This run uses the IHP SG13G2 PDK with a modified .lib file. The gates' delay, capacitance and power values were changed, so the results differ from those of the original IHP SG13G2. The other PDK files (.lef, .gds, wire RC) are unchanged.

==> src/rtl/loader_pkg.sv <==
// Shared definitions for the serial program loader: FSM state encoding and
// the default frame header byte.
package loader_pkg;

  typedef enum logic [2:0] {
    ST_IDLE  = 3'd0,
    ST_LEN0  = 3'd1,
    ST_LEN1  = 3'd2,
    ST_DATA  = 3'd3,
    ST_WRITE = 3'd4,
    ST_CSUM  = 3'd5,
    ST_DONE  = 3'd6,
    ST_ERR   = 3'd7
  } state_e;

  localparam logic [7:0] SYNC_BYTE_DEFAULT = 8'hA5;

endpackage

==> src/rtl/program_loader.sv <==
// Program loader: receives a framed byte stream
// (sync, count lo, count hi, count x 4 data bytes, xor checksum),
// writes each assembled little-endian word into instruction memory through the
// debug port, and holds the CPU until a frame completes with a good checksum.
//
// Handshake: a byte transfers on a rising clk edge only when in_valid and
// in_ready are both 1; in_ready drops only during the single WRITE cycle, and
// in_valid=0 simply stalls the loader with every register held.
module program_loader
  import loader_pkg::*;
#(
  parameter int unsigned MEM_WORDS = 1024,
  parameter logic [7:0]  SYNC_BYTE = SYNC_BYTE_DEFAULT
) (
  input  logic        clk,
  input  logic        reset,
  input  logic [7:0]  in_data,
  input  logic        in_valid,
  output logic        in_ready,
  output logic        debug_en,
  output logic [31:0] debug_addr,
  output logic [31:0] debug_data_in,
  output logic        debug_write_en,
  output logic        cpu_hold,
  output logic        load_done,
  output logic        load_error
);

  localparam logic [16:0] MAX_COUNT = 17'(MEM_WORDS);

  state_e      state_q, state_d;
  logic [15:0] count_q, count_d;
  logic [15:0] word_idx_q, word_idx_d;
  logic [1:0]  byte_idx_q, byte_idx_d;
  logic [31:0] word_q, word_d;
  logic [7:0]  csum_q, csum_d;
  logic        cpu_hold_q, cpu_hold_d;
  logic        load_done_q, load_done_d;
  logic        load_error_q, load_error_d;

  logic        accept;
  logic [15:0] count_full;

  // A byte is consumed only when offered and the loader is not writing.
  assign accept = in_valid && (state_q != ST_WRITE);

  // State register plus the frame datapath registers.
  always_ff @(posedge clk) begin
    if (!reset) begin
      state_q      <= ST_IDLE;
      count_q      <= '0;
      word_idx_q   <= '0;
      byte_idx_q   <= '0;
      word_q       <= '0;
      csum_q       <= '0;
      cpu_hold_q   <= 1'b1;
      load_done_q  <= 1'b0;
      load_error_q <= 1'b0;
    end else begin
      state_q      <= state_d;
      count_q      <= count_d;
      word_idx_q   <= word_idx_d;
      byte_idx_q   <= byte_idx_d;
      word_q       <= word_d;
      csum_q       <= csum_d;
      cpu_hold_q   <= cpu_hold_d;
      load_done_q  <= load_done_d;
      load_error_q <= load_error_d;
    end
  end

  // Next-state logic: frame parsing, word assembly and running checksum.
  always_comb begin
    state_d      = state_q;
    count_d      = count_q;
    word_idx_d   = word_idx_q;
    byte_idx_d   = byte_idx_q;
    word_d       = word_q;
    csum_d       = csum_q;
    cpu_hold_d   = cpu_hold_q;
    load_done_d  = load_done_q;
    load_error_d = load_error_q;
    count_full   = {in_data, count_q[7:0]};

    case (state_q)
      ST_IDLE, ST_DONE, ST_ERR: begin
        // Non-sync bytes are silently dropped while waiting for a frame.
        if (accept && (in_data == SYNC_BYTE)) begin
          state_d      = ST_LEN0;
          count_d      = '0;
          word_idx_d   = '0;
          byte_idx_d   = '0;
          word_d       = '0;
          csum_d       = '0;
          cpu_hold_d   = 1'b1;
          load_done_d  = 1'b0;
          load_error_d = 1'b0;
        end
      end
      ST_LEN0: begin
        if (accept) begin
          count_d[7:0] = in_data;
          csum_d       = csum_q ^ in_data;
          state_d      = ST_LEN1;
        end
      end
      ST_LEN1: begin
        if (accept) begin
          count_d = count_full;
          csum_d  = csum_q ^ in_data;
          // Oversized frames are rejected before any word reaches memory.
          if ({1'b0, count_full} > MAX_COUNT) begin
            state_d      = ST_ERR;
            load_error_d = 1'b1;
          end else if (count_full == 16'd0) begin
            state_d = ST_CSUM;
          end else begin
            state_d = ST_DATA;
          end
        end
      end
      ST_DATA: begin
        if (accept) begin
          case (byte_idx_q)
            2'd0:    word_d[7:0]   = in_data;
            2'd1:    word_d[15:8]  = in_data;
            2'd2:    word_d[23:16] = in_data;
            default: word_d[31:24] = in_data;
          endcase
          csum_d     = csum_q ^ in_data;
          byte_idx_d = byte_idx_q + 2'd1;
          if (byte_idx_q == 2'd3) begin
            state_d = ST_WRITE;
          end
        end
      end
      ST_WRITE: begin
        word_idx_d = word_idx_q + 16'd1;
        state_d    = ((word_idx_q + 16'd1) == count_q) ? ST_CSUM : ST_DATA;
      end
      ST_CSUM: begin
        if (accept) begin
          if (in_data == csum_q) begin
            state_d     = ST_DONE;
            load_done_d = 1'b1;
            cpu_hold_d  = 1'b0;
          end else begin
            state_d      = ST_ERR;
            load_error_d = 1'b1;
          end
        end
      end
      default: state_d = ST_IDLE;
    endcase
  end

  // Output decode; a low reset forces reset values immediately so a pending
  // write strobe never escapes in the reset cycle.
  always_comb begin
    in_ready       = 1'b1;
    debug_en       = 1'b0;
    debug_write_en = 1'b0;
    debug_addr     = '0;
    debug_data_in  = '0;
    cpu_hold       = 1'b1;
    load_done      = 1'b0;
    load_error     = 1'b0;
    if (reset) begin
      cpu_hold   = cpu_hold_q;
      load_done  = load_done_q;
      load_error = load_error_q;
      in_ready   = (state_q != ST_WRITE);
      case (state_q)
        ST_LEN0, ST_LEN1, ST_DATA, ST_WRITE, ST_CSUM: debug_en = 1'b1;
        // Enable rises in the very cycle the header byte is accepted.
        default: debug_en = in_valid && (in_data == SYNC_BYTE);
      endcase
      if (state_q == ST_WRITE) begin
        debug_write_en = 1'b1;
        debug_addr     = {16'd0, word_idx_q};
        debug_data_in  = word_q;
      end
    end
  end

endmodule
==> config.mk <==
export PLATFORM = ihp-sg13g2
export DESIGN_NAME = program_loader
export DESIGN_NICKNAME = d
export VERILOG_FILES = /design/src/rtl/loader_pkg.sv /design/src/rtl/program_loader.sv
export SDC_FILE = /design/constraint.sdc
export NUM_CORES = 1
export LEC_CHECK = 0
export ABC_AREA = 1
export ABC_CLOCK_PERIOD_IN_PS = 2100
export BUFFER_PORTS_ARGS = -buffer_cell sg13g2_buf_2
export CAP_MARGIN = 15
export CORE_MARGIN = 20
export CORE_UTILIZATION = 58
export CTS_CLUSTER_DIAMETER = 60
export DETAILED_ROUTE_END_ITERATION = 7
export GPL_ROUTABILITY_DRIVEN = 0
export GPL_TIMING_DRIVEN = 0
export LIB_FILES = /design/modified/sg13g2_stdcell_typ_1p20V_25C.lib
export PLACE_DENSITY_LB_ADDON = 0.12
export SETUP_SLACK_MARGIN = 0.1
export SYNTH_ARGS = -nofsm -noshare
export SYNTH_HDL_FRONTEND = slang
export SYNTH_SLANG_ARGS = --single-unit
==> constraint.sdc <==
create_clock -name clk -period 2.1 [get_ports clk]
set_clock_uncertainty 0.05 [all_clocks]
set_input_delay 0.315 -clock clk [delete_from_list [all_inputs] [get_ports clk]]
set_output_delay 0.315 -clock clk [all_outputs]
set_load 0.03 [all_outputs]
==> ihp-sg13g2_excerpts/config.mk <==
# From ihp-sg13g2/config.mk (excerpt)
# The design's config.mk overrides what is set with ?=.
export DONT_USE_CELLS += \
sg13g2_lgcp_1 \
sg13g2_sighold \
sg13g2_slgcp_1 \
sg13g2_dfrbp_2
export IO_PLACER_V ?= Metal2
export IO_PLACER_H ?= Metal3
export CORE_MARGIN ?= 17.5
export PLACE_DENSITY ?= 0.65
export MIN_ROUTING_LAYER    ?= Metal2
export MAX_ROUTING_LAYER    ?= Metal5
==> ihp-sg13g2_excerpts/tech.lef <==
# From ihp-sg13g2/lef/sg13g2_tech.lef (excerpt)
LAYER Metal2
  TYPE ROUTING ;
  DIRECTION VERTICAL ;
  PITCH 0.48 ;
  WIDTH 0.20 ;
END Metal2
LAYER Metal3
  TYPE ROUTING ;
  DIRECTION HORIZONTAL ;
  PITCH 0.42 ;
  WIDTH 0.20 ;
END Metal3
LAYER Metal4
  TYPE ROUTING ;
  DIRECTION VERTICAL ;
  PITCH 0.48 ;
  WIDTH 0.20 ;
END Metal4
LAYER Metal5
  TYPE ROUTING ;
  DIRECTION HORIZONTAL ;
  PITCH 0.42 ;
  WIDTH 0.20 ;
END Metal5
# From ihp-sg13g2/lef/sg13g2_stdcell.lef (excerpt)
SITE CoreSite
  CLASS CORE ;
  SIZE 0.48 BY 3.78 ;
END CoreSite
==> ihp-sg13g2_excerpts/setRC.tcl <==
# From ihp-sg13g2/setRC.tcl (excerpt)
# Resistance in kohm and capacitance in pF, per um of wire. Final timing uses extracted values instead.
set_layer_rc -layer Metal2 -resistance 2.53519E-03 -capacitance 1.69121E-04
set_layer_rc -layer Metal3 -resistance 1.54329E-03 -capacitance 1.82832E-04
set_layer_rc -layer Metal4 -resistance 6.31424E-04 -capacitance 1.66454E-04
set_layer_rc -layer Metal5 -resistance 6.84051E-04 -capacitance 8.57431E-05
set_wire_rc -signal -resistance 2.07259E-03 -capacitance 1.73072E-04
set_wire_rc -clock -resistance 2.48603E-03 -capacitance 1.44812E-04
==> ihp-sg13g2_excerpts/modified/cells.lib <==
/* modified .lib: these are not the original PDK's values */
/* Excerpt of the modified library that the flow read. Cells: for some kinds of gate, the type with
   the most instances after synthesis of run 1. Some cells of the worst setup path after synthesis
   of run 1 are included. Some of that path's arcs have their delay table, with only the index
   points near the path's slews and loads. Of an arc's conditions, only those that set its delay on
   the path are kept. The other tables are samples, cut to their first index points. Everything else
   is left out. */
/* /design/modified/sg13g2_stdcell_typ_1p20V_25C.lib (modified) */
library (sg13g2_stdcell_typ_1p20V_25C) {
  delay_model : table_lookup;
  capacitive_load_unit (1,pf);
  leakage_power_unit : "1pW";
  time_unit : "1ns";
  voltage_unit : "1V";
  nom_voltage : 1.2;
  power_lut_template (POWER_7x7ds1) {
    variable_1 : input_transition_time;
    variable_2 : total_output_net_capacitance;
  }
  lu_table_template (TIMING_DELAY_7x7ds1) {
    variable_1 : input_net_transition;
    variable_2 : total_output_net_capacitance;
  }
  power_lut_template (passive_POWER_7x1ds1) {
    variable_1 : input_transition_time;
  }
  cell (sg13g2_a21oi_1) {
    area : 9.072;
    cell_leakage_power : 101.885;
    pin (Y) {
      direction : "output";
      function : "!((A1*A2)+B1)";
    }
    pin (A1) {
      direction : "input";
      capacitance : 0.00337559;
      rise_capacitance : 0.00334423;
      fall_capacitance : 0.00340695;
    }
    pin (A2) {
      direction : "input";
      capacitance : 0.00341543;
      rise_capacitance : 0.00346732;
      fall_capacitance : 0.00336354;
    }
    pin (B1) {
      direction : "input";
      capacitance : 0.00322368;
      rise_capacitance : 0.00330266;
      fall_capacitance : 0.00314472;
    }
  }
  cell (sg13g2_a21oi_2) {
    area : 14.5152;
    pin (Y) {
      direction : "output";
      function : "!((A1*A2)+B1)";
      timing () {
        related_pin : "A1";
        timing_sense : negative_unate;
        timing_type : combinational;
        cell_rise (TIMING_DELAY_7x7ds1) {
          index_1 ("0.0186, 0.0966, 0.174");
          index_2 ("0.001, 0.0468, 0.078");
          values ( \
            "0.0298824, 0.124964, 0.188301", \
            "0.0471085, 0.147625, 0.211285", \
            "0.0561677, 0.166615, 0.231075" \
          );
        }
      }
    }
    pin (A1) {
      direction : "input";
      capacitance : 0.0065106;
      rise_capacitance : 0.00644908;
      fall_capacitance : 0.00657212;
    }
    pin (A2) {
      direction : "input";
      capacitance : 0.00680991;
      rise_capacitance : 0.00691192;
      fall_capacitance : 0.0067079;
    }
    pin (B1) {
      direction : "input";
      capacitance : 0.00631692;
      rise_capacitance : 0.00647545;
      fall_capacitance : 0.00615839;
    }
  }
  cell (sg13g2_and3_1) {
    area : 12.7008;
    cell_leakage_power : 101.197;
    pin (X) {
      direction : "output";
      function : "(A*B*C)";
      timing () {
        related_pin : "A";
        timing_sense : positive_unate;
        timing_type : combinational;
        cell_rise (TIMING_DELAY_7x7ds1) {
          index_1 ("0.0186, 0.0966, 0.174");
          index_2 ("0.001, 0.0234");
          values ( \
            "0.10788, 0.19861", \
            "0.14604, 0.237382", \
            "0.173819, 0.267002" \
          );
        }
      }
    }
    pin (A) {
      direction : "input";
      capacitance : 0.00240893;
      rise_capacitance : 0.00240217;
      fall_capacitance : 0.00241569;
    }
    pin (B) {
      direction : "input";
      capacitance : 0.00238869;
      rise_capacitance : 0.0024287;
      fall_capacitance : 0.00234868;
    }
    pin (C) {
      direction : "input";
      capacitance : 0.00239636;
      rise_capacitance : 0.00244778;
      fall_capacitance : 0.00234493;
    }
  }
  cell (sg13g2_buf_1) {
    area : 7.2576;
    cell_leakage_power : 68.3965;
    pin (X) {
      direction : "output";
      function : "A";
    }
    pin (A) {
      direction : "input";
      capacitance : 0.00255763;
      rise_capacitance : 0.00259078;
      fall_capacitance : 0.00252448;
    }
  }
  cell (sg13g2_buf_16) {
    area : 45.36;
    pin (X) {
      direction : "output";
      function : "A";
      timing () {
        related_pin : "A";
        timing_sense : positive_unate;
        timing_type : combinational;
        cell_rise (TIMING_DELAY_7x7ds1) {
          index_1 ("0.0186, 0.0966");
          index_2 ("0.001, 0.3744");
          values ( \
            "0.0397384, 0.0922588", \
            "0.0664631, 0.119831" \
          );
        }
      }
    }
    pin (A) {
      direction : "input";
      capacitance : 0.0192664;
      rise_capacitance : 0.0195895;
      fall_capacitance : 0.0189433;
    }
  }
  cell (sg13g2_dfrbpq_1) {
    area : 48.9888;
    cell_leakage_power : 214.417;
    pin (Q) {
      direction : "output";
      function : "IQ";
      timing () {
        related_pin : "CLK";
        timing_sense : non_unate;
        timing_type : rising_edge;
        cell_rise (TIMING_DELAY_7x7ds1) {
          index_1 ("0.0186, 0.0966");
          index_2 ("0.001, 0.0234");
          values ( \
            "0.139118, 0.197185", \
            "0.172556, 0.231135" \
          );
        }
      }
    }
    pin (CLK) {
      direction : "input";
      capacitance : 0.00296356;
      rise_capacitance : 0.0031772;
      fall_capacitance : 0.0027143;
      internal_power () {
        rise_power (passive_POWER_7x1ds1) {
          index_1 ("0.0186, 0.0966");
          values ( \
            "0.00651761, 0.00628969" \
          );
        }
      }
    }
    pin (D) {
      direction : "input";
      capacitance : 0.00151899;
      rise_capacitance : 0.0015082;
      fall_capacitance : 0.0015298;
    }
    pin (RESET_B) {
      direction : "input";
      capacitance : 0.00544273;
      rise_capacitance : 0.00545335;
      fall_capacitance : 0.00543387;
    }
    ff (IQ,IQN) {
      clear : "RESET_B'";
      clocked_on : "CLK";
      next_state : "D";
    }
  }
  cell (sg13g2_inv_1) {
    area : 5.4432;
    cell_leakage_power : 45.9923;
    pin (Y) {
      direction : "output";
      function : "!(A)";
      timing () {
        related_pin : "A";
        timing_sense : negative_unate;
        timing_type : combinational;
        cell_fall (TIMING_DELAY_7x7ds1) {
          index_1 ("0.0186, 0.0966");
          index_2 ("0.001, 0.0234");
          values ( \
            "0.0143163, 0.0519467", \
            "0.0285726, 0.084852" \
          );
        }
      }
      internal_power () {
        related_pin : "A";
        rise_power (POWER_7x7ds1) {
          index_1 ("0.0186, 0.0966, 0.174");
          index_2 ("0.001, 0.0234, 0.039");
          values ( \
            "0.00107804, 0.0013863, 0.00138206", \
            "0.00107772, 0.0012147, 0.00126913", \
            "0.00120799, 0.00117516, 0.00120804" \
          );
        }
      }
    }
    pin (A) {
      direction : "input";
      capacitance : 0.00260938;
      rise_capacitance : 0.00265647;
      fall_capacitance : 0.0025623;
    }
  }
  cell (sg13g2_nand2_1) {
    area : 7.2576;
    cell_leakage_power : 34.1232;
    pin (Y) {
      direction : "output";
      function : "!(A*B)";
      internal_power () {
        related_pin : "B";
        rise_power (POWER_7x7ds1) {
          index_1 ("0.0186, 0.0966");
          index_2 ("0.001, 0.0234, 0.039");
          values ( \
            "0.00120843, 0.00129983, 0.00128454", \
            "0.00111393, 0.0012155, 0.00121872" \
          );
        }
      }
    }
    pin (A) {
      direction : "input";
      capacitance : 0.00314566;
      rise_capacitance : 0.00319113;
      fall_capacitance : 0.0031002;
    }
    pin (B) {
      direction : "input";
      capacitance : 0.00324615;
      rise_capacitance : 0.00337467;
      fall_capacitance : 0.00311762;
    }
  }
  cell (sg13g2_nand3_1) {
    area : 9.072;
    pin (Y) {
      direction : "output";
      function : "!(A*B*C)";
      timing () {
        related_pin : "B";
        timing_sense : negative_unate;
        timing_type : combinational;
        cell_fall (TIMING_DELAY_7x7ds1) {
          index_1 ("0.0186, 0.0966, 0.174");
          index_2 ("0.001, 0.0234");
          values ( \
            "0.0485165, 0.171665", \
            "0.0721638, 0.202989", \
            "0.0877576, 0.231696" \
          );
        }
      }
    }
    pin (A) {
      direction : "input";
      capacitance : 0.00313895;
      rise_capacitance : 0.00317816;
      fall_capacitance : 0.00309974;
    }
    pin (B) {
      direction : "input";
      capacitance : 0.00328034;
      rise_capacitance : 0.00339525;
      fall_capacitance : 0.00316544;
    }
    pin (C) {
      direction : "input";
      capacitance : 0.0032473;
      rise_capacitance : 0.00337927;
      fall_capacitance : 0.00311532;
    }
  }
  cell (sg13g2_nor2_1) {
    area : 7.2576;
    cell_leakage_power : 46.4372;
    pin (Y) {
      direction : "output";
      function : "!(A+B)";
      timing () {
        related_pin : "A";
        timing_sense : negative_unate;
        timing_type : combinational;
        cell_rise (TIMING_DELAY_7x7ds1) {
          index_1 ("0.0186, 0.0966");
          index_2 ("0.001, 0.0234");
          values ( \
            "0.0448843, 0.185021", \
            "0.0702033, 0.218323" \
          );
        }
      }
    }
    pin (A) {
      direction : "input";
      capacitance : 0.0040441;
      rise_capacitance : 0.0040062;
      fall_capacitance : 0.00408201;
    }
    pin (B) {
      direction : "input";
      capacitance : 0.00388235;
      rise_capacitance : 0.00398038;
      fall_capacitance : 0.0037843;
    }
  }
  cell (sg13g2_o21ai_1) {
    area : 9.072;
    cell_leakage_power : 107.644;
    pin (Y) {
      direction : "output";
      function : "!((A1+A2)*B1)";
      timing () {
        related_pin : "A1";
        timing_sense : negative_unate;
        timing_type : combinational;
        cell_rise (TIMING_DELAY_7x7ds1) {
          index_1 ("0.0186, 0.0966");
          index_2 ("0.001, 0.0234");
          values ( \
            "0.0574837, 0.192319", \
            "0.0819995, 0.220188" \
          );
        }
      }
    }
    pin (A1) {
      direction : "input";
      capacitance : 0.00306811;
      rise_capacitance : 0.0031524;
      fall_capacitance : 0.00298382;
    }
    pin (A2) {
      direction : "input";
      capacitance : 0.00303995;
      rise_capacitance : 0.00321006;
      fall_capacitance : 0.00286983;
    }
    pin (B1) {
      direction : "input";
      capacitance : 0.00292076;
      rise_capacitance : 0.00300265;
      fall_capacitance : 0.00283887;
    }
  }
  cell (sg13g2_or2_1) {
    area : 9.072;
    cell_leakage_power : 51.7028;
    pin (X) {
      direction : "output";
      function : "(A+B)";
      timing () {
        related_pin : "A";
        timing_sense : positive_unate;
        timing_type : combinational;
        cell_rise (TIMING_DELAY_7x7ds1) {
          index_1 ("0.0186, 0.0966, 0.174");
          index_2 ("0.001, 0.0234, 0.039");
          values ( \
            "0.0563667, 0.122341, 0.165774", \
            "0.0935304, 0.160028, 0.203514", \
            "0.117497, 0.184864, 0.228309" \
          );
        }
      }
    }
    pin (A) {
      direction : "input";
      capacitance : 0.00333281;
      rise_capacitance : 0.00332006;
      fall_capacitance : 0.00334556;
    }
    pin (B) {
      direction : "input";
      capacitance : 0.00310111;
      rise_capacitance : 0.0031711;
      fall_capacitance : 0.00303111;
    }
  }
  cell (sg13g2_tiehi) {
    area : 7.2576;
    cell_leakage_power : 43.5496;
    pin (L_HI) {
      direction : "output";
      function : "1";
    }
  }
  cell (sg13g2_xnor2_1) {
    area : 14.5152;
    cell_leakage_power : 179.186;
    pin (Y) {
      direction : "output";
      function : "!(A^B)";
      timing () {
        related_pin : "B";
        timing_sense : positive_unate;
        timing_type : combinational;
        when : "A";
        cell_rise (TIMING_DELAY_7x7ds1) {
          index_1 ("0.0186, 0.0966, 0.174, 0.3294");
          index_2 ("0.001, 0.0234, 0.039");
          values ( \
            "0.0496925, 0.0984741, 0.129724", \
            "0.0732416, 0.123123, 0.154664", \
            "0.0888257, 0.13936, 0.171051", \
            "0.110838, 0.163195, 0.194734" \
          );
        }
      }
      timing () {
        related_pin : "B";
        timing_sense : non_unate;
        timing_type : combinational;
        cell_rise (TIMING_DELAY_7x7ds1) {
          index_1 ("0.0186, 0.0966, 0.174");
          index_2 ("0.001, 0.0234, 0.039");
          values ( \
            "0.0344122, 0.131553, 0.19727", \
            "0.0550705, 0.157843, 0.223771", \
            "0.0680266, 0.182863, 0.249499" \
          );
        }
      }
    }
    pin (A) {
      direction : "input";
      capacitance : 0.00685858;
      rise_capacitance : 0.00689908;
      fall_capacitance : 0.00681809;
    }
    pin (B) {
      direction : "input";
      capacitance : 0.00620774;
      rise_capacitance : 0.00623372;
      fall_capacitance : 0.00618175;
    }
  }
}
The following results are with the modified .lib, not the original.
* Use of the excerpt's cells after synthesis of run 1 *
instances and area
  cell type         count  area of all instances (um^2)
  inv_1             134    729.4
  nand2_1           99     718.5
  dfrbpq_1          80     3919.1
  a21oi_1           63     571.5
  o21ai_1           50     453.6
  nor2_1            45     326.6
  buf_1             36     261.3
  xnor2_1           25     362.9
  nand3_1           21     190.5
  a21oi_2           3      43.5
  buf_16            2      90.7
  or2_1             2      18.1
  and3_1            1      12.7
  tiehi             1      7.3
  other types (16)  77     830.3
  all cells         639    8536.0

* Worst setup path after synthesis of run 1, arc by arc *
Ideal clock, no wire load.

start of the path
  path type = register -> register
  launch clock arrival = 0.0000 ns

arc by arc
  cell type  timing arc  edge in and out  input slew (ns)  fanout  load capacitance (pF)  arc delay (ns)  output arrival (ns)
  dfrbpq_1   CLK to Q    rise to rise     0.0000           1       0.0196                 0.1792          0.1792
  buf_16     A to X      rise to rise     0.0788           7       0.0295                 0.0644          0.2436
  nand3_1    B to Y      rise to fall     0.0171           2       0.0112                 0.1044          0.3480
  inv_2      A to Y      fall to rise     0.1071           2       0.0063                 0.0331          0.3811
  nand4_1    A to Y      rise to fall     0.0263           2       0.0112                 0.1292          0.5103
  inv_2      A to Y      fall to rise     0.1467           3       0.0095                 0.0425          0.5529
  nand4_1    A to Y      rise to fall     0.0348           2       0.0112                 0.1322          0.6850
  inv_2      A to Y      fall to rise     0.1475           3       0.0095                 0.0426          0.7276
  nand4_1    A to Y      rise to fall     0.0349           2       0.0112                 0.1322          0.8598
  inv_2      A to Y      fall to rise     0.1475           3       0.0125                 0.0478          0.9076
  nand4_1    A to Y      rise to fall     0.0391           1       0.0062                 0.0964          1.0040
  xnor2_1    B to Y      fall to rise     0.1022           2       0.0097                 0.0962          1.1002
  xnor2_1    B to Y      rise to rise     0.0868           2       0.0068                 0.0831          1.1833
  nand4_1    B to Y      rise to fall     0.0691           1       0.0034                 0.0979          1.2811
  a21oi_1    A1 to Y     fall to rise     0.0735           1       0.0027                 0.0526          1.3337
  inv_1      A to Y      rise to fall     0.0362           1       0.0066                 0.0279          1.3617
  a21oi_2    A1 to Y     fall to rise     0.0214           1       0.0015                 0.0316          1.3932

at the end point
  arrival time = 1.3932 ns
  data required time = 1.9440 ns
  slack = 0.5508 ns

The following results are with the modified .lib, not the original.
==> results.yml, run 1 <==
run_status:
  violations: "max-fanout violations"
  status: "finished with violations"
yosys:
  ys_seq_area_share_pct: 45.91
  synth_ff_type: "dfrbpq_1"
  ys_warn_count: 1
  avgSynthCellArea_sq_um: 13.36
  netlist_top_cells_count: "inv_1 (134), nand2_1 (99), dfrbpq_1 (80), a21oi_1 (63), o21ai_1 (50)"
  post-synth-top-count-cell: "inv_1"
  synth_top_cells_by_area: "dfrbpq_1 (46%), inv_1 (8.5%), nand2_1 (8.4%), a21oi_1 (6.7%), o21ai_1 (5.3%)"
  syn_inst: 639
  synth_top_area_share_pct: 45.91
  syn_area_sq_um: 8537
  synth.distinct_cells: 30
  synth_seq_cells: 80
  synth_area_leader_cell: "dfrbpq_1"
setup_path:
  crit_fanout: 8
  worstSetupPathType: "flip-flop to flip-flop"
  end_kind: "flip-flop"
  cp-start-kind: "flip-flop"
  rr_worst_depth: 18
  arrival_ps: 1940
  r2r-start: "word_idx_q[0]"
  reg2reg_setup_slack_ps: 250
  critical_path_required_ps: 2190
  rr_endpoint: "state_q[2]"
worst_hold_path:
  min-delay-start: "word_q[30]"
  min_to: "word_q[30]"
  hp-class: "flip-flop to flip-flop"
  hold_depth: 2
timing:
  finalSetupViolCount: 0
  max_freq_mhz: 539.9
  slew_headroom_pct: 84.19
  drv_fanout: 1
  slew_viol_final: 0
  worst_slew_pin_slew_ps: 396.3
  setup_ws_ps: 247.8
  period_needed_ps: 1852
  final_hold_viol_count: 0
  rsz0062_at_grt: "false"
  period_share_pct: 88.20
  fin_setup_tns_ps: 0
placed_design:
  placed_cell_area_sq_um: 9981
  place_ws_ps: 153.9
  port_buffers: 64
  hpwl_um: 13910
  dp.cells: 822
cts:
  worstSkewPairLatency_ps: 250
  clockBufferDepth: 2
  cts_tree: "built"
  ctsRootBufferMaster: "buf_4"
  htreeDepth: 4
  clk_pin_slew_ps: 20
  cts_inserted_buffers: 17
  cts.sinks: 80
final_layout:
  drive_above_1_share_pct: 11.98
  final_nets: 856
  area_growth_pct: 22.08
  instances_no_fill: 843
  diodes: 0
  stdcell_area_sq_um: 10420
power:
  total_power_w: 0.004184
  peakVddDrop_mv: 10.92
  power.density_nw_per_um2: 401.5
  p_leak_nw: 195.0
grt:
  grt_util_all_layers_pct: 9.410
  grt_max_degree: 17
  antenna_found_initial: 0
  grt_pass1_wl_um: 27810
  gr-total-overflow: 0
  grt_pass1_vias: 4387
floorplan:
  row_count: 31
  die_w_um: 161.3
  initial_core_util_pct: 60.23
  tap_cells: 0
  fp.dieArea_sq_um: 26020
  core_sq_um: 14170
  ios: 81
  die_h_um: 161.3
detailed_routing:
  wire_per_inst_um: 20.73
  vias: 4452
  drt_first_pass_iters: 4
  drtAntennaViolNets: 0
  drc: 0
  wl_metal3_um: 7507
  dr.first_iter.drc_count: 210
  wl_metal4_um: 958
  avgViaCountPerCell: 5.281
  wl_um: 17470
  wl_metal2_um: 9009
run:
  maxCapViolations: 0
through the flow:
stage / util, % / hold WS (ps)
floorplan: - / 170.9
global placement: 69.14 / 177.9
detailed placement: 70.42 / 180.8
CTS: 73.23 / 180.4
global route: 73.53 / 180.5
finish: 73.53 / 184.1
timing repair:
action / in CTS / in global routing
pin swaps: 0 / 1
hold buffers: 0 / 0
gates resized for setup: 3 / 3
setup buffers: 0 / 4
endpoints found under the setup margin: 29 / 32
logic make-up (layout without fill, tap and decap cells):
logic type	count (synthesis)	count (layout)	synth area share [%]
simple gates	205	205	19.19
flops	80	80	45.91
buf+inv	180	290	13.52
compound gates	138	138	15.42
other cells	2	96	0.1700
xor+xnor	34	34	5.782
area by class of cell:
type	instances	area, sq um
Fill cell	692	3752
Timing Repair Buffer	93	803.8
Clock buffer	17	391.9
Buffer	40	381.0
Inverter	140	772.9
Multi-Input combinational cell	377	3456
Tie cell	96	696.7
Sequential cell	80	3919
per-layer routing:
layer / vias to the layer above / global-route usage [%] / share of wire [%]
Metal1: 2363 / - / -
Metal4: 0 / 0.1578 / 5.5
Metal2: 1921 / 24.37 / 52
Metal3: 168 / 14.34 / 43
Metal5: - / 0 / 0
how the worst max path moves through the flow:
stage	cells past startpoint	endpoint	start	slack [ps]
after floorplan	16	state_q[2]	word_idx_q[1]	550
after CTS	17	state_q[2]	word_idx_q[0]	140
after global routing	18	state_q[2]	word_idx_q[0]	40
after global placement	16	state_q[2]	word_idx_q[1]	330
after detailed placement	17	state_q[2]	word_idx_q[0]	150
final	18	state_q[2]	word_idx_q[0]	250
sequential cells by signal, indices dropped and copies added, names as in the netlist:
| register | cells |
|---|---|
| word_q | 32 |
| count_q | 16 |
| word_idx_q | 16 |
| csum_q | 8 |
| state_q | 3 |
| byte_idx_q | 2 |
| cpu_hold_q | 1 |
| load_done_q | 1 |
| load_error_q | 1 |
power breakdown:
| group | internal, W | switching, W |
|---|---|---|
| Sequential | 0.00155 | 0.000159 |
| Clock | 0.000513 | 0.000419 |
| Combinational | 0.000406 | 0.00114 |
| Total | 0.00247 | 0.00172 |
worst max-delay path, stage by stage (launching register included):
cell      delay (ps)
dfrbpq_1         190
buf_16            60
buf_1            130
nand3_1          140
inv_2             40
nand4_1          120
inv_2             50
nand4_1          140
inv_2             50
nand4_1           90
buf_2             80
inv_2             30
nand4_1          100
xnor2_1          130
xnor2_1          100
nand4_1          120
a21oi_1           60
inv_1             40
a21oi_2           40
layout by cell type (no fill, tap or decap):
cell           netlist  layout
a21o_1               1       1
a21oi_1             63      63
a21oi_2              3       3
a221oi_1             2       2
a22oi_1             19      19
and3_1               1       1
buf_1               36      61
buf_16               2       2
buf_2                0      67
buf_4                1       3
buf_8                0      16
dfrbpq_1            80      80
dlygate4sd2_1        1       1
inv_1              134     134
inv_2                6       6
nand2_1             99      97
nand2_2              1       3
nand2b_1            14      14
nand3_1             21      21
nand3b_1             1       1
nand4_1             10      10
nor2_1              45      45
nor2_2               1       1
nor2b_1              2       2
nor3_1               2       2
nor4_1               6       6
o21ai_1             50      50
or2_1                2       2
tiehi                1      80
tielo                1      16
xnor2_1             25      25
xor2_1               9       9
(Power assumes the default switching activity.)
==> run 2, diff against run 1 <==
--- a/config.mk
+++ b/config.mk
@@ -12,11 +12,12 @@
 export CORE_MARGIN = 20
 export CORE_UTILIZATION = 58
 export CTS_CLUSTER_DIAMETER = 60
+export CTS_CLUSTER_SIZE = 4
 export DETAILED_ROUTE_END_ITERATION = 7
 export GPL_ROUTABILITY_DRIVEN = 0
 export GPL_TIMING_DRIVEN = 0
 export LIB_FILES = /design/modified/sg13g2_stdcell_typ_1p20V_25C.lib
-export PLACE_DENSITY_LB_ADDON = 0.12
+export PLACE_DENSITY = 0.93
 export SETUP_SLACK_MARGIN = 0.1
 export SYNTH_ARGS = -nofsm -noshare
 export SYNTH_HDL_FRONTEND = slang
==> constraint.sdc (replaced) <==
create_clock -name clk -period 2.1 [get_ports clk]
set_clock_uncertainty 0.05 [all_clocks]
set_input_delay 0 -clock clk [delete_from_list [all_inputs] [get_ports clk]]
set_output_delay 0 -clock clk [all_outputs]
set_load 0.03 [all_outputs]
The following results are with the modified .lib, not the original.
==> run 2 against run 1 <==
Effect of this change:
- the flow still finishes with violations (max-fanout violations)
- core utilization is 0.99 points higher
- final area is 1.3% higher
- non-clock buffer count grew 9
- global-route usage increased by 0.48 points
- via count increased by 5.3%
- sequential share of layout area decreased by 0.50 points
- die area unchanged
- register-to-register slack worse by 20 ps
- worst hold slack worse by 20 ps
- critical path depth unchanged
- clock-buffer cell count stayed put
- sequential power is essentially flat
==> results.yml, run 2 (synthesized netlist as in run 1, its figures left out) <==
final_layout:
  regMostFlops: "word_q"
  diodes: 0
  top_regs: "word_q x32, count_q x16, word_idx_q x16"
  area_growth_pct: 23.72
  final_nets: 865
  utilization_pct: 74.51
  drive_above_1_share_pct: 11.38
  largest_reg_flops: 32
  final_common_cell: "inv_1"
  layout_common_cells: "inv_1 (134), nand2_1 (99), dfrbpq_1 (80), tiehi (80), buf_2 (66)"
floorplan:
  ios: 81
  initial_core_util_pct: 60.23
  die_w_um: 161.3
  tap_cells: 0
  row_count: 31
  fp.dieArea_sq_um: 26020
  core_sq_um: 14170
  die_h_um: 161.3
setup_path:
  cp-start-kind: "flip-flop"
  arrival_ps: 1950
  crit_fanout: 8
  end_kind: "flip-flop"
  worstSetupPathType: "flip-flop to flip-flop"
  critical_path_required_ps: 2180
timing:
  hold_ws_ps: 164.1
  final_hold_viol_count: 0
  slew_headroom_pct: 84.54
  rsz0062_at_grt: "true"
  period_needed_ps: 1875
  slew_viol_final: 0
  finalSetupViolCount: 0
  max_freq_mhz: 533.2
  drv_fanout: 1
  fin_setup_tns_ps: 0
  period_share_pct: 89.30
  worst_slew_pin_slew_ps: 387.7
cts:
  clk_pin_slew_ps: 20
  htreeDepth: 4
  ctsRootBufferMaster: "buf_4"
  cts.sinks: 80
  cts_tree: "built"
  cts_inserted_buffers: 17
  clockBufferDepth: 2
  worstSkewPairLatency_ps: 240
run:
  maxCapViolations: 0
detailed_routing:
  drtAntennaViolNets: 0
  dr.first_iter.drc_count: 277
  wl_metal4_um: 1408
  wl_metal3_um: 7263
  vias: 4686
  wl_um: 18540
  wire_per_inst_um: 21.76
  avgViaCountPerCell: 5.500
  drt_first_pass_iters: 4
  wl_metal2_um: 9835
  drc: 0
grt:
  antenna_found_initial: 0
  grt_pass1_wl_um: 29400
  grt_max_degree: 17
  gr-total-overflow: 0
  grt_pass1_vias: 4558
  grt_util_all_layers_pct: 9.894
placed_design:
  port_buffers: 64
  hpwl_um: 14420
worst_hold_path:
  hp-class: "primary input to flip-flop"
run_status:
  status: "finished with violations"
  violations: "max-fanout violations"
power:
  power.density_nw_per_um2: 401.7
  peakVddDrop_mv: 6.516
  p_leak_nw: 196.3
==> run 2: final cells by class <==
| cell class | instances | area, sq um |
|---|---|---|
| Tie cell | 96 | 696.7 |
| Sequential cell | 80 | 3919 |
| Multi-Input combinational cell | 377 | 3449 |
| Inverter | 140 | 772.9 |
| Buffer | 40 | 381.0 |
| Clock buffer | 17 | 391.9 |
| Timing Repair Buffer | 102 | 950.7 |
| Fill cell | 641 | 3612 |
==> run 2: report_power, final <==
group / internal [W] / switching, W
logic: 0.000413 / 0.00120
clock network: 0.000513 / 0.000405
registers: 0.00155 / 0.000167
==> run 2: what timing repair did <==
action	CTS	global route
hold endpoints to repair	30	0
resized for setup	0	1
endpoints found under the setup margin	0	6
hold buffers	10	0
setup buffers	0	3
==> run 2: through the flow <==
step           setup WS, ps  instance area [sq um]  total power (W)  cells
2_1_floorplan         550.8                   9219         0.002766    733
3_5_place_dp          189.3                   9981         0.003246    822
6_report              224.6                  10560         0.004242    852
3_3_place_gp          371.5                   9800         0.003064    797
4_1_cts               144.2                  10540         0.004210    849
5_1_grt               99.25                  10560         0.004539    852
==> run 2: worst max-delay path, cell delays in order, from the launching register on <==
cell and delay [ps]:
dfrbpq_1 190, buf_16 60, buf_1 130, nand3_1 160
inv_2 40, nand4_1 150, inv_2 50, nand4_1 120
inv_2 50, nand4_1 80, buf_2 80, inv_2 30
nand4_1 100, xnor2_1 130, xnor2_1 90, nand4_1 110
a21oi_1 60, inv_1 30, a21oi_2 40
==> run 2: routing by layer <==
layer	vias to the layer above	share of wire [%]	track usage [%]
Metal1	2384	-	-
Metal2	2067	53	26.77
Metal3	228	39	13.87
Metal4	7	7.6	0.5961
Metal5	-	0.16	0
==> run 2: final timing paths <==
check           startpoint         end  slack, ps  cells after the start
max          word_idx_q[0]  state_q[2]        220                     18
min             in_data[0]  count_q[8]        160                      4
max reg2reg  word_idx_q[0]  state_q[2]        220                     18
min reg2reg     word_q[22]  word_q[22]        190                      2
==> run 3, diff against run 2 <==
==> constraint.sdc (replaced) <==
create_clock -name clk -period 2.1 [get_ports clk]
set_clock_uncertainty 0.05 [all_clocks]
set_input_delay 0.42 -clock clk [delete_from_list [all_inputs] [get_ports clk]]
set_output_delay 0.42 -clock clk [all_outputs]
set_load 0.03 [all_outputs]
The following results are with the modified .lib, not the original.
==> run 3 against run 2 <==
Effect of this change:
- the flow still finishes with violations (max-fanout violations)
- clock power hardly changed
- cell count is 1.1% lower
- setup slack improved by 6.2 ps
- flip-flop and latch count unchanged
- register-to-register slack about the same
- maximum frequency rose by 0.33%
- sequential share of layout area grew 0.44 points
- worst hold slack better by 23 ps
- routed wire length down 1.8%
- critical endpoint is now debug_data_in[1]
- highest routed layer unchanged
==> results.yml, run 3 (synthesized netlist as in run 1, its figures left out) <==
run_status:
  status: "finished with violations"
  violations: "max-fanout violations"
final_layout:
  final_nets: 856
  final_common_cell: "inv_1"
  diodes: 0
  regMostFlops: "word_q"
  utilization_pct: 73.64
  area_growth_pct: 22.27
  top_regs: "word_q x32, count_q x16, word_idx_q x16"
  stdcell_area_sq_um: 10440
  layout_common_cells: "inv_1 (134), nand2_1 (97), dfrbpq_1 (80), tiehi (80), buf_2 (68)"
  instances_no_fill: 843
  largest_reg_flops: 32
  drive_above_1_share_pct: 12.34
detailed_routing:
  wl_metal3_um: 7254
  wl_metal2_um: 9374
  drt_first_pass_iters: 5
  drc: 0
  avgViaCountPerCell: 5.507
  wl_um: 18210
  wire_per_inst_um: 21.60
  wl_metal4_um: 1512
  drtAntennaViolNets: 0
  dr.first_iter.drc_count: 259
  vias: 4642
cts:
  postCtsHoldBufs: 0
  cts_tree: "built"
  htreeDepth: 4
  cts_inserted_buffers: 17
  clockBufferDepth: 2
  clk_pin_slew_ps: 20
  ctsRootBufferMaster: "buf_4"
  worstSkewPairLatency_ps: 240
  cts.sinks: 80
setup_path:
  crit_chain: "inv_1, nand2_1, inv_1, nand2_2, inv_2, buf_4, nand2_2, inv_1, buf_4, buf_2, buf_4, nand2_1, inv_1, buf_2"
  arrival_ps: 1400
  critPathMostFrequentCell: "inv_1"
  critical_path_required_ps: 1630
  cp-start-kind: "flip-flop"
  reg2reg_setup_slack_ps: 230
  end_kind: "output port"
  rr_endpoint: "state_q[2]"
  r2r-start: "word_idx_q[0]"
  slowest_stage: "dfrbpq_1"
  slowest_delay_ps: 170
  rr_worst_depth: 18
  worstSetupPathType: "flip-flop to output port"
  crit_fanout: 8
worst_hold_path:
  hp-class: "flip-flop to flip-flop"
  min_to: "word_q[22]"
  min-delay-start: "word_q[22]"
  hold_depth: 2
timing:
  fin_setup_tns_ps: 0
  rsz0062_at_grt: "false"
  period_needed_ps: 1869
  setup_ws_ps: 230.9
  slew_headroom_pct: 84.64
  slew_viol_final: 0
  period_share_pct: 89.01
  worst_slew_pin_slew_ps: 385.0
  final_hold_viol_count: 0
  finalSetupViolCount: 0
  max_freq_mhz: 535.0
  drv_fanout: 1
run:
  maxCapViolations: 0
grt:
  grt_max_degree: 17
  grt_util_all_layers_pct: 9.753
  antenna_found_initial: 0
  gr-total-overflow: 0
  grt_pass1_wl_um: 28950
  grt_pass1_vias: 4505
placed_design:
  dp.cells: 822
  place_ws_ps: 63.82
  hpwl_um: 14420
  placed_cell_area_sq_um: 9981
  port_buffers: 64
floorplan:
  die_h_um: 161.3
  initial_core_util_pct: 60.23
  tap_cells: 0
  row_count: 31
  core_sq_um: 14170
  fp.dieArea_sq_um: 26020
  ios: 81
  die_w_um: 161.3
power:
  peakVddDrop_mv: 5.616
  power.density_nw_per_um2: 405.0
  p_leak_nw: 199.3
==> run 3: cell count changes in the layout (fill, tap and decap cells not counted), sizes merged <==
cell,before,now
dlygate4sd3,10,0
buf,148,149
==> run 3: metrics by stage <==
step	power, W	hold WS [ps]
after floorplan	0.002766	170.9
after global placement	0.003064	178.9
after detailed placement	0.003246	180.5
after CTS	0.004203	186.5
after global routing	0.004535	193.9
final	0.004227	187.1
==> run 3: repair_timing <==
item,4_1_cts,5_1_grt
setup buffers,0,4
endpoints found under the setup margin,46,33
pin swaps,0,2
gates resized for setup,5,6
==> run 3: per-layer routing <==
layer	track usage, %	share of wire (%)
Metal3	13.92	40
Metal5	0	0.35
Metal2	26.05	51
Metal4	0.5961	8.3
==> run 3: worst max-delay path, delay by kind of cell, from the launching register on <==
family,cells,cell delay (ps)
buf+inv,10,720
flops,1,170
simple gates,4,270
==> run 3: power by group <==
part / total (W) / internal (W) / switching (W)
sequential: 0.00171 / 0.00155 / 0.000165
clock: 0.000920 / 0.000513 / 0.000406
combinational: 0.00159 / 0.000410 / 0.00118
total: 0.00423 / 0.00247 / 0.00176
==> run 3: worst max path at each step <==
| stage | slack, ps | start | cells after the start | end |
|---|---|---|---|---|
| after floorplan | 450 | reset | 6 | debug_addr[10] |
| after global placement | 300 | reset | 8 | debug_data_in[31] |
| after detailed placement | 60 | reset | 11 | debug_data_in[5] |
| after CTS | 110 | state_q[1] | 14 | debug_data_in[1] |
| after global routing | 110 | word_idx_q[0] | 18 | state_q[2] |
| final | 230 | state_q[1] | 14 | debug_data_in[1] |
==> run 3: area by class of cell <==
class | instances | area (sq um)
repair buffers | 93 | 818.3
fillers | 654 | 3736
tie cells | 96 | 696.7
flip-flops and latches | 80 | 3919
plain buffers | 40 | 382.8
clock buffers | 17 | 391.9
inverters | 140 | 772.9
multi-input cells | 377 | 3456
